File: src/rtl/ones_count_arbiter.sv
// Round-robin arbiter sharing one external 7-in/3-out ones-count datapath between two requesters.
// Optional checker compare against a second datapath is enabled by defining DUAL_CHECK_EN.
module ones_count_arbiter #(
  parameter int SETTLE_CYCLES = 4,
  parameter int CNT_W         = 4
) (
  input  logic       clk,
  input  logic       rst_n,
  input  logic       req0_i,
  input  logic [6:0] op0_i,
  input  logic       req1_i,
  input  logic [6:0] op1_i,
  output logic [6:0] dp_a_o,
  input  logic [2:0] dp_y_i,
  output logic       ack0_o,
  output logic       ack1_o,
  output logic [2:0] res_o,
  output logic       busy_o,
  output logic       gnt_o
`ifdef DUAL_CHECK_EN
  ,
  input  logic [2:0] dp_x_i,
  output logic       err_o
`endif
);

  typedef enum logic [1:0] {S_IDLE, S_WAIT, S_RESP} state_t;

  state_t           state;
  logic [CNT_W-1:0] cnt;
  logic             last;
  logic             sel;

  // On a tie the requester that was not served last wins; otherwise whoever is asking.
  always_comb begin
    sel = (req0_i && req1_i) ? ~last : req1_i;
  end

  always_ff @(posedge clk or negedge rst_n) begin
    if (!rst_n) begin
      state  <= S_IDLE;
      cnt    <= '0;
      last   <= 1'b1;
      dp_a_o <= '0;
      res_o  <= '0;
      ack0_o <= 1'b0;
      ack1_o <= 1'b0;
      busy_o <= 1'b0;
      gnt_o  <= 1'b0;
`ifdef DUAL_CHECK_EN
      err_o  <= 1'b0;
`endif
    end else begin
      case (state)
        S_IDLE: begin
          if (req0_i || req1_i) begin
            dp_a_o <= sel ? op1_i : op0_i;
            gnt_o  <= sel;
            last   <= sel;
            cnt    <= CNT_W'(SETTLE_CYCLES - 1);
            busy_o <= 1'b1;
            state  <= S_WAIT;
          end
        end
        S_WAIT: begin
          if (cnt != '0) begin
            cnt <= cnt - CNT_W'(1);
          end else begin
            res_o  <= dp_y_i;
            ack0_o <= ~gnt_o;
            ack1_o <= gnt_o;
`ifdef DUAL_CHECK_EN
            if (dp_x_i != dp_y_i) err_o <= 1'b1;
`endif
            state  <= S_RESP;
          end
        end
        S_RESP: begin
          // No accept on this edge: the requester needs a cycle to see its ack.
          ack0_o <= 1'b0;
          ack1_o <= 1'b0;
          busy_o <= 1'b0;
          state  <= S_IDLE;
        end
        default: begin
          state <= S_IDLE;
        end
      endcase
    end
  end

endmodule
File: config.mk
export PLATFORM = ihp-sg13g2
export DESIGN_NAME = ones_count_arbiter
export DESIGN_NICKNAME = d
export VERILOG_FILES = /design/src/rtl/ones_count_arbiter.sv
export SDC_FILE = /design/constraint.sdc
export NUM_CORES = 1
export LEC_CHECK = 0
export BUFFER_PORTS_ARGS = -buffer_cell sg13g2_buf_2
export CORE_AREA = 20 20 83 86
export DETAILED_ROUTE_END_ITERATION = 16
export DIE_AREA = 0 0 103 106
export PLACE_DENSITY = 0.76
export SLEW_MARGIN = 20
export SYNTH_ARGS = -nofsm -noshare
export SYNTH_HDL_FRONTEND = slang
export SYNTH_SLANG_ARGS = --single-unit
File: constraint.sdc
create_clock -name clk -period 1.1 [get_ports clk]
set_input_delay 0.165 -clock clk [delete_from_list [all_inputs] [get_ports clk]]
set_output_delay 0.165 -clock clk [all_outputs]
set_load 0.03 [all_outputs]
# Word level (Yosys, flattened, before mapping)
# Cells that the tools add are included.
# op_classes
bitwise_logic	3
addsub	1
n_reduce_logical	13
n_eq_ne	5
mux	14
# op_table
op	n
$reduce_and 2->1	5
$mux 4	2
$pmux 4 s2	1
$mux 7	1
$ne 2x2->1 const B	3
$pmux 1 s2	3
$reduce_bool 2->1	3
$mux 1	4
$mux 2	2
$pmux 2 s2	1
$reduce_bool 4->1	1
$sub 4x1->4 const B	1
$not 1->1	3
$reduce_and 3->1	1
$eq 2x1->1 const B	1
$eq 2x2->1 const B	1
$logic_not 2->1	1
$logic_and 1x1->1	1
$logic_or 1x1->1	1
# word_totals
wordCells	45
input_bits	21
reg_bits	21
output_inout_bits	14

# Longest topological paths before layout
# Gate-level depths: netlist of the first run.
# logic_depth
depth_word	3
depth_mapped	4
depth_no_buf	3

# Worst setup path before layout of the first run
# Ideal clock, no wire load.
# synth_path
path_type	reg2reg
startpoint	reg state[0]
endpoint	reg res_o[0]
n_path_buf	1
t_arrival_ps	678
t_required_ps	981
stages_incl_launch_ff	5
setup_ps	119
period_less_slack_ps	797
slack_ps	303
path_cell_list	dfrbpq_1 -> nor2b_2 -> nand3_1 -> buf_4 -> mux2_1
# synth_between
elab_chain_len	2
# synth_lines
element	line_no	rtl
start, declared	29	state_t state;
start signal, assigned	41	state <= S_IDLE;
start signal, assigned	62	state <= S_WAIT;
start signal, assigned	75	state <= S_RESP;
$eq 2x1->1	54	case (state)
$reduce_and 2->1 (no line)	n/a	
end signal, assigned	69	res_o <= dp_y_i;
end, declared	17	output logic [2:0] res_o,
# No other way between the ends.
# A chain may end at the register's enable or synchronous reset.

# Worst setup path in the final report of the first run
# Same ends and word-level chain as after synthesis.

==> results of run 1 <==
==> worst reg2reg max path, stage delays in order, from the launching register on <==
cell,delay (ps)
dfrbpq_1,240
nor2b_2,200
nand3_1,110
buf_1,160
mux2_1,170
==> metrics by stage <==
step,hold WS (ps),utilization (%),cell area [um^2],setup slack [ps]
2_1_floorplan,262.0,-,1840,303.0
3_3_place_gp,295.3,57.40,2166,188.1
3_5_place_dp,295.9,57.40,2166,148.8
4_1_cts,143.9,59.04,2228,116.5
5_1_grt,131.7,59.04,2228,47.79
6_report,153.5,59.04,2228,108.7
==> cells in the final DEF (no fill, tap or decap) <==
master    netlist  routed
a21oi_1         2       2
nor2b_2         1       1
or2_2           1       1
and2_1          4       4
a21o_1          2       2
nand4_1        14      14
nand2_1         4       4
o21ai_1        13      13
inv_1           4       7
buf_2           2      39
xor2_1          1       1
nand3_1        10      10
a221oi_1        1       1
or2_1           2       2
nor4_1          1       1
a22oi_1         2       2
nor2_1          5       5
mux2_1          5       5
buf_1           4      11
dfrbpq_1       21      21
nand2b_1        3       3
==> flip-flops by register name, indices dropped and copies added, names as in the netlist <==
signal / cells
busy_o: 1
ack0_o: 1
last: 1
cnt: 4
state: 2
gnt_o: 1
ack1_o: 1
res_o: 3
dp_a_o: 7
==> area by class of cell <==
type / count / area (um^2)
sequential: 21 / 1029
inverter: 4 / 21.77
fill: 212 / 1546
clock inverter: 3 / 16.33
clock buffer: 5 / 45.36
timing repair buffer: 45 / 388.3
multi-input combinational: 71 / 727.6
==> metal layers <==
metal,GRT usage (%),vias up,part of all wire [%]
Metal2,15.59,387,60
Metal4,0,0,2.5
Metal1,-,479,-
Metal5,0,-,0
Metal3,6.847,24,38
==> worst max path at each step <==
stage                                  endpoint                 start  slack, ps
after floorplan            res_o[0]$_DFFE_PN0P_  state[0]$_DFFE_PN0P_        300
after global placement     res_o[2]$_DFFE_PN0P_  state[0]$_DFFE_PN0P_        190
after detailed placement   res_o[0]$_DFFE_PN0P_  state[0]$_DFFE_PN0P_        150
after CTS                  res_o[0]$_DFFE_PN0P_  state[0]$_DFFE_PN0P_        120
after global routing      dp_a_o[6]$_DFFE_PN0P_  state[0]$_DFFE_PN0P_         50
final                      res_o[0]$_DFFE_PN0P_  state[0]$_DFFE_PN0P_        110
==> power breakdown <==
part           total, uW  switching, uW  internal, uW
logic               1100            643           458
registers           1640            146          1490
clock network        265            166          99.1
total               3000            955          2050
==> cells by family after synthesis <==
family / count (synthesis) / synth area share (%)
and+or+nand+nor: 45 / 23.08
DFF: 21 / 55.92
AOI/OAI and AO/OA: 20 / 10.75
buffers and inverters: 11 / 4.537
muxes: 5 / 4.931
xor gates and xnor gates: 1 / 0.7890
==> flow_summary.yaml, run 1 <==
pwr:
  p_leak_uw: 0.1072
  power.density_nw_per_um2: 1348
  p_total_uw: 3004
  vdd_drop_max_v: 0.007367
worst_setup_path:
  slowest_delay_ps: 240
  crit_required_ps: 1170
  worst_setup_path_start_kind: "register"
  r2r_slack_ps: 110
  cp-end-kind: "register"
  r2r_end: "res_o[0]$_DFFE_PN0P_"
  path_buf_inv: 1
  cp.arrival_ps: 1070
  crit_path_cell_trace: "nor2b_2 -> nand3_1 -> buf_1 -> mux2_1"
  crit_path_top_delay_cell: "dfrbpq_1"
  ff2ff_path_depth: 4
  worstSetupPathType: "register to register"
  cp.depth: 4
  crit_fanout: 6
  critPathTopFamily: "simple AND/OR/NAND/NOR gates"
  r2r_start: "state[0]$_DFFE_PN0P_"
synth:
  netlist.area_leader.share_pct: 55.92
  synthTopCellsByArea: "dfrbpq_1 (56%), nand4_1 (8.3%), o21ai_1 (6.4%), mux2_1 (4.9%), nand3_1 (4.9%)"
  ys_seq_area_share_pct: 55.92
  synth-seq-cells: 21
  ys.flop_type: "dfrbpq_1"
  synth.distinct_cells: 22
  syn_avg_cell_area_um2: 17.86
  synth.most_common_cell: "dfrbpq_1"
  yosysWarnings: 1
  synth.net_count: 124
  synthCells: 103
  netlist_area_um2: 1840
  yosysTopAreaCell: "dfrbpq_1"
  synthTopCellsByCount: "dfrbpq_1 (21), nand4_1 (14), o21ai_1 (13), nand3_1 (10)"
clock_network:
  htreeDepth: 2
  ctsHoldBuffers: 0
  cts_root_buf: "buf_2"
  clock_latency_ps: 200
  cts.reportedPaths.clkPinSlew_ps: 70
  clock-sinks: 21
  cts_tree: "built"
  cts_buffers: 5
  clk_path_buf_depth: 2
  postCtsResizedCells: 0
  postCtsSetupBuffers: 0
floorplan:
  row_count: 16
  dieArea_um2: 10920
  io_pins: 35
  floorplan.initialDensity_pct: 48.75
  die_w_um: 103
  tap_cells: 0
  die_h_um: 106
  core-area_um2: 3774
finish:
  layout-drive-gt1-share_pct: 27.52
  syn_to_final_growth_pct: 21.10
  layout.nets: 169
  diodes: 0
  final_cells: 149
job:
  cap_violations: 0
sta:
  rsz0062_at_grt: "no"
  slew_viol_final: 0
  worstMarginPinSlew_ps: 229.7
  fmax_mhz: 1009
  fin_skew_ps: 14.56
  hold_violations: 0
  post-route-period-util_pct: 90.12
  setup_tns_ps: 0
  setup_viol: 0
  fin_crit_ps: 991.3
  max_slew_margin_pct: 90.84
  drv_fanout: 0
route:
  post-route-drc-count: 0
  firstDrtPassIters: 4
  ant_nets: 0
  drtIter0Drc: 44
  routedWlPerCell_um: 25.38
  vias: 890
  wl_metal2_mm: 2.263
  metal4_length_um: 95
  routed_wl_mm: 3.782
  metal3_length_mm: 1.423
  viasPerCell: 5.973
worst_hold_path:
  hold_end: "res_o[2]$_DFFE_PN0P_"
  min_path_cells: 2
  hp-class: "input pin to register"
  holdCritStartpoint: "dp_y_i[2]"
global_route:
  grt_max_degree: 9
  antenna_found_initial: 0
  gr-total-overflow: 0
  grt_pass1_wl_mm: 6.112
  grt.total_usage_pct: 5.269
  grt_pass1_vias: 930
placement:
  dpl.hpwl_mm: 3.036
  gp_congestion: 0.4733
  placed_cells: 141
  portBuffers: 34
run_status:
  outcome: "complete, no violations"
No activity file was read; power rests on OpenSTA's default activity.
==> run 2, diff against run 1 <==
CORE_AREA = not set   (was 20 20 83 86)
CORE_MARGIN = 20   (was not set)
CORE_UTILIZATION = 46   (was not set)
DIE_AREA = not set   (was 0 0 103 106)
PLACE_DENSITY = 0.78   (was 0.76)
clock period = 0.86 ns   (was 1.1 ns; I/O delays follow)
==> flow_summary.yaml, run 2 (synthesis gave the netlist of run 1 again) <==
run_status:
  outcome: "complete, no violations"
placement:
  gp_congestion: 0.4798
  dpl.hpwl_mm: 2.952
  portBuffers: 34
  placed_cells: 145
worst_setup_path:
  worst_setup_path_start_kind: "register"
  crit_path_top_delay_cell: "dfrbpq_2"
  cp-end-kind: "register"
  r2r_start: "state[0]$_DFFE_PN0P_"
  crit_path_cell_trace: "buf_1 -> nand2b_1 -> nor4_2 -> a21o_1"
  cp.arrival_ps: 900
  worstSetupPathType: "register to register"
  cp-startpoint: "state[0]$_DFFE_PN0P_"
  crit_fanout: 4
  slowest_delay_ps: 220
  crit_required_ps: 940
global_route:
  grt_pass1_vias: 1002
  antenna_found_initial: 0
  grt_pass1_wl_mm: 5.889
  gr-total-overflow: 0
  grt_max_degree: 9
  grt.total_usage_pct: 5.118
finish:
  diodes: 0
  layout_common_cells: "buf_2 (43), dfrbpq_1 (19), nand4_1 (14), o21ai_1 (13)"
  final_common_cell: "buf_2"
  syn_to_final_growth_pct: 25.25
  post-route-util_pct: 60.59
  layout-drive-gt1-share_pct: 33.12
  largest_register_ffs: 7
  final_cells: 154
  layout.nets: 174
  largestRegisters: "dp_a_o (7), cnt (4), res_o (3)"
  largest_register: "dp_a_o"
route:
  viasPerCell: 5.974
  vias: 920
  routed_wl_mm: 3.739
  post-route-drc-count: 0
  routedWlPerCell_um: 24.28
  ant_nets: 0
  firstDrtPassIters: 4
  drtIter0Drc: 18
job:
  cap_violations: 0
clock_network:
  clock_latency_ps: 190
  clk_path_buf_depth: 2
  clock-sinks: 21
  cts_root_buf: "buf_2"
  htreeDepth: 2
  cts_tree: "built"
  cts.reportedPaths.clkPinSlew_ps: 60
  cts_buffers: 5
sta:
  hold_violations: 0
  fin_crit_ps: 821.8
  slew_viol_final: 0
  setup_viol: 0
  fin_skew_ps: 4.029
  max_slew_margin_pct: 91.59
  post-route-period-util_pct: 95.56
  setup_tns_ps: 0
  worstMarginPinSlew_ps: 210.9
  drv_fanout: 0
  fmax_mhz: 1217
worst_hold_path:
  hp-class: "input pin to register"
  holdCritStartpoint: "op0_i[6]"
floorplan:
  dieArea_um2: 10660
  die_w_um: 103.2
  die_h_um: 103.2
  row_count: 16
  floorplan.initialDensity_pct: 48.38
  io_pins: 35
  core-area_um2: 3803
  tap_cells: 0
pwr:
  vdd_drop_max_v: 0.008070
  power.density_nw_per_um2: 1717
  p_leak_uw: 0.1052
==> run 2: changes by cell type in the layout (fill, tap and decap cells not counted), sizes merged <==
cell	before	now
buf	50	55
==> run 2: path summary, 6_finish.rpt <==
path	end	slack, ps	cells after the start
worst max register to register	cnt[2]$_DFFE_PN0P_	40	4
max in group asynchronous	cnt[1]$_DFFE_PN0P_	500	2
worst max-delay path	cnt[2]$_DFFE_PN0P_	40	4
worst min-delay path	dp_a_o[6]$_DFFE_PN0P_	120	3
min in group asynchronous	res_o[2]$_DFFE_PN0P_	160	1
worst min register to register	res_o[0]$_DFFE_PN0P_	330	1
==> run 2: layout make-up <==
class / instances / area (um^2)
Fill cell: 212 / 1499
Sequential cell: 21 / 1032
Multi-Input combinational cell: 71 / 742.1
Timing Repair Buffer: 50 / 446.3
Clock buffer: 5 / 45.36
Inverter: 4 / 21.77
Clock inverter: 3 / 16.33
==> run 2: stage by stage <==
step                worst slack (ps)  hold slack, ps  instance area [um^2]  total power, uW
detailed placement             11.11           308.8                  2214             3602
global placement               58.90           298.9                  2214             3564
global route                  -29.19           105.9                  2304             4181
CTS                            4.612           114.8                  2279             3939
finish                         38.17           120.8                  2304             3957
floorplan                      63.04           226.0                  1840             3079
==> run 2: routing by layer <==
layer,GRT usage [%],vias up,routed length [um]
Metal3,7.329,6,1491
Metal4,0,0,15
Metal1,-,489,-
Metal2,14.07,425,2231
Metal5,0,-,0
==> run 2: worst max-delay path: cells and delay by family, from the launching register on <==
family	cells	cell delay, ps
AND/OR/NAND/NOR	2	240
flip-flops	1	220
AO/OA/AOI/OAI	1	150
buffers and inverters	1	90
==> run 2: where the power goes <==
group | internal [uW] | switching [uW] | total (uW)
Sequential | 1920 | 159 | 2080
Clock | 126 | 200 | 326
Combinational | 674 | 879 | 1550
==> run 2: timing repair <==
action                     4_1_cts  5_1_grt
setup buffers                    0        1
hold buffers                     0        0
gates resized for setup          2        4
setup endpoints to repair        4       17
==> run 3, diff against run 2 <==
SETUP_SLACK_MARGIN = 0.15   (was not set)
==> flow_summary.yaml, run 3 (synthesis gave the netlist of run 1 again) <==
route:
  post-route-drc-count: 0
  wl_metal2_mm: 2.105
  routedWlPerCell_um: 25.60
  metal3_length_mm: 1.855
  ant_nets: 0
  firstDrtPassIters: 4
  vias: 986
  metal4_length_um: 109
  drtIter0Drc: 42
  viasPerCell: 6.201
  routed_wl_mm: 4.070
global_route:
  antenna_found_initial: 0
  gr-total-overflow: 0
  grt_pass1_wl_mm: 6.487
  grt.total_usage_pct: 5.677
  grt_max_degree: 9
  grt_pass1_vias: 991
pwr:
  seqPwrFrac_pct: 50.3
  pwr-share-clk_pct: 8.0
  p_leak_uw: 0.1054
  power_frac_comb_pct: 41.7
  power.density_nw_per_um2: 1739
  p_int_uw: 2846
  p_switching_uw: 1318
  p_total_uw: 4164
  switching_share_pct: 31.64
  vdd_drop_max_v: 0.009441
worst_setup_path:
  path_buf_inv: 1
  r2r_slack_ps: 70
  crit_fanout: 6
  slowest_delay_ps: 220
  crit_path_top_delay_cell: "dfrbpq_2"
  cp.arrival_ps: 860
  critPathTopFamily: "flip-flops"
  crit_required_ps: 930
  worstSetupPathType: "register to register"
  cp-end-kind: "register"
  worst_setup_path_start_kind: "register"
  crit_path_cell_trace: "nor2b_2 -> nand3_1 -> buf_4 -> mux2_1"
sta:
  fin_skew_ps: 5.664
  setup_viol: 0
  max_slew_margin_pct: 91.76
  fin_crit_ps: 790.7
  drv_fanout: 0
  setup_slack_ps: 69.25
  rsz0062_at_grt: "yes"
  post-route-period-util_pct: 91.95
  slew_viol_final: 0
  fmax_mhz: 1265
  hold_violations: 0
  worstMarginPinSlew_ps: 206.6
clock_network:
  clock_latency_ps: 190
  cts_tree: "built"
  cts.reportedPaths.clkPinSlew_ps: 60
  clk_path_buf_depth: 2
  cts_buffers: 5
  clock-sinks: 21
  cts_root_buf: "buf_2"
  ctsHoldBuffers: 0
  htreeDepth: 2
placement:
  placed_cells: 144
  portBuffers: 34
  dpl_cell_area_um2: 2205
  gp_congestion: 0.5481
  dpl.hpwl_mm: 3.106
  place_ws_ps: -9.147
floorplan:
  dieArea_um2: 10660
  tap_cells: 0
  die_w_um: 103.2
  core-area_um2: 3803
  die_h_um: 103.2
  floorplan.initialDensity_pct: 48.38
  io_pins: 35
  row_count: 16
finish:
  largest_register: "dp_a_o"
  num-fill-cells: 182
  final_cells: 159
  layout_common_cells: "buf_2 (44), dfrbpq_1 (17), nand4_1 (14), o21ai_1 (13), buf_1 (11)"
  syn_to_final_growth_pct: 30.18
  design_area_um2: 2395
  largestRegisters: "dp_a_o (7), cnt (4), res_o (3)"
  largest_register_ffs: 7
  final_common_cell: "buf_2"
  layout.nets: 179
  layout-drive-gt1-share_pct: 38.36
  diodes: 0
worst_hold_path:
  hp-class: "input pin to register"
run_status:
  outcome: "complete, no violations"
job:
  cap_violations: 0
[run 3: changes by cell type in the layout (fill, tap and decap cells not counted), sizes merged]
cell	before	now
buf	55	60
[run 3: cell type report]
type / count / area, um^2 / area share, %
sequential: 21 / 1036 / 43.26
multi-input combinational: 71 / 760.2 / 31.74
inverter: 4 / 21.77 / 0.9091
clock buffer: 5 / 45.36 / 1.894
clock inverter: 3 / 16.33 / 0.6818
timing repair buffer: 55 / 515.3 / 21.52
[run 3: metal layers]
metal   up-vias  share of wire, %  GRT usage [%]
Metal2      456                52          14.34
Metal3       29                46          9.060
Metal5        -                 0              0
Metal4        0               2.7              0
Metal1      501                 -              -
[run 3: worst min-delay path, cell delays in order]
cell     delay (ps)
buf_2            60
nand4_1          40
nand3_1          70
[run 3: what timing repair did]
action / in CTS / in global routing
setup buffers: 5 / 2
endpoints found under the setup margin: 20 / 21
resized for setup: 12 / 7
pin swaps: 15 / 1
[run 3: metrics by stage]
step	hold WS [ps]	utilization [%]	setup TNS (ps)
3_5_place_dp	298.0	57.97	-13.62
6_report	129.7	62.98	0
5_1_grt	110.5	62.98	0
3_3_place_gp	293.6	57.97	0
4_1_cts	124.7	61.78	0
2_1_floorplan	226.0	-	0
[run 3: power groups by stage]
| stage | logic, uW | registers [uW] | clock network (uW) |
|---|---|---|---|
| floorplan | 749 | 2360 | 0 |
| global placement | 1460 | 2090 | 0 |
| detailed placement | 1500 | 2100 | 0 |
| CTS | 1640 | 2090 | 344 |
| global route | 1890 | 2120 | 385 |
| finish | 1740 | 2090 | 333 |
[run 3: final timing paths]
kind                                        from               endpoint  cells after the start
max                         state[0]$_DFFE_PN0P_   res_o[0]$_DFFE_PN0P_                      4
min                                     op1_i[4]  dp_a_o[4]$_DFFE_PN0P_                      3
max reg2reg                 state[0]$_DFFE_PN0P_   res_o[0]$_DFFE_PN0P_                      4
min reg2reg                dp_a_o[2]$_DFFE_PN0P_  dp_a_o[2]$_DFFE_PN0P_                      2
max in group asynchronous                  rst_n   res_o[2]$_DFFE_PN0P_                      2
min in group asynchronous                  rst_n  dp_a_o[4]$_DFFE_PN0P_                      1
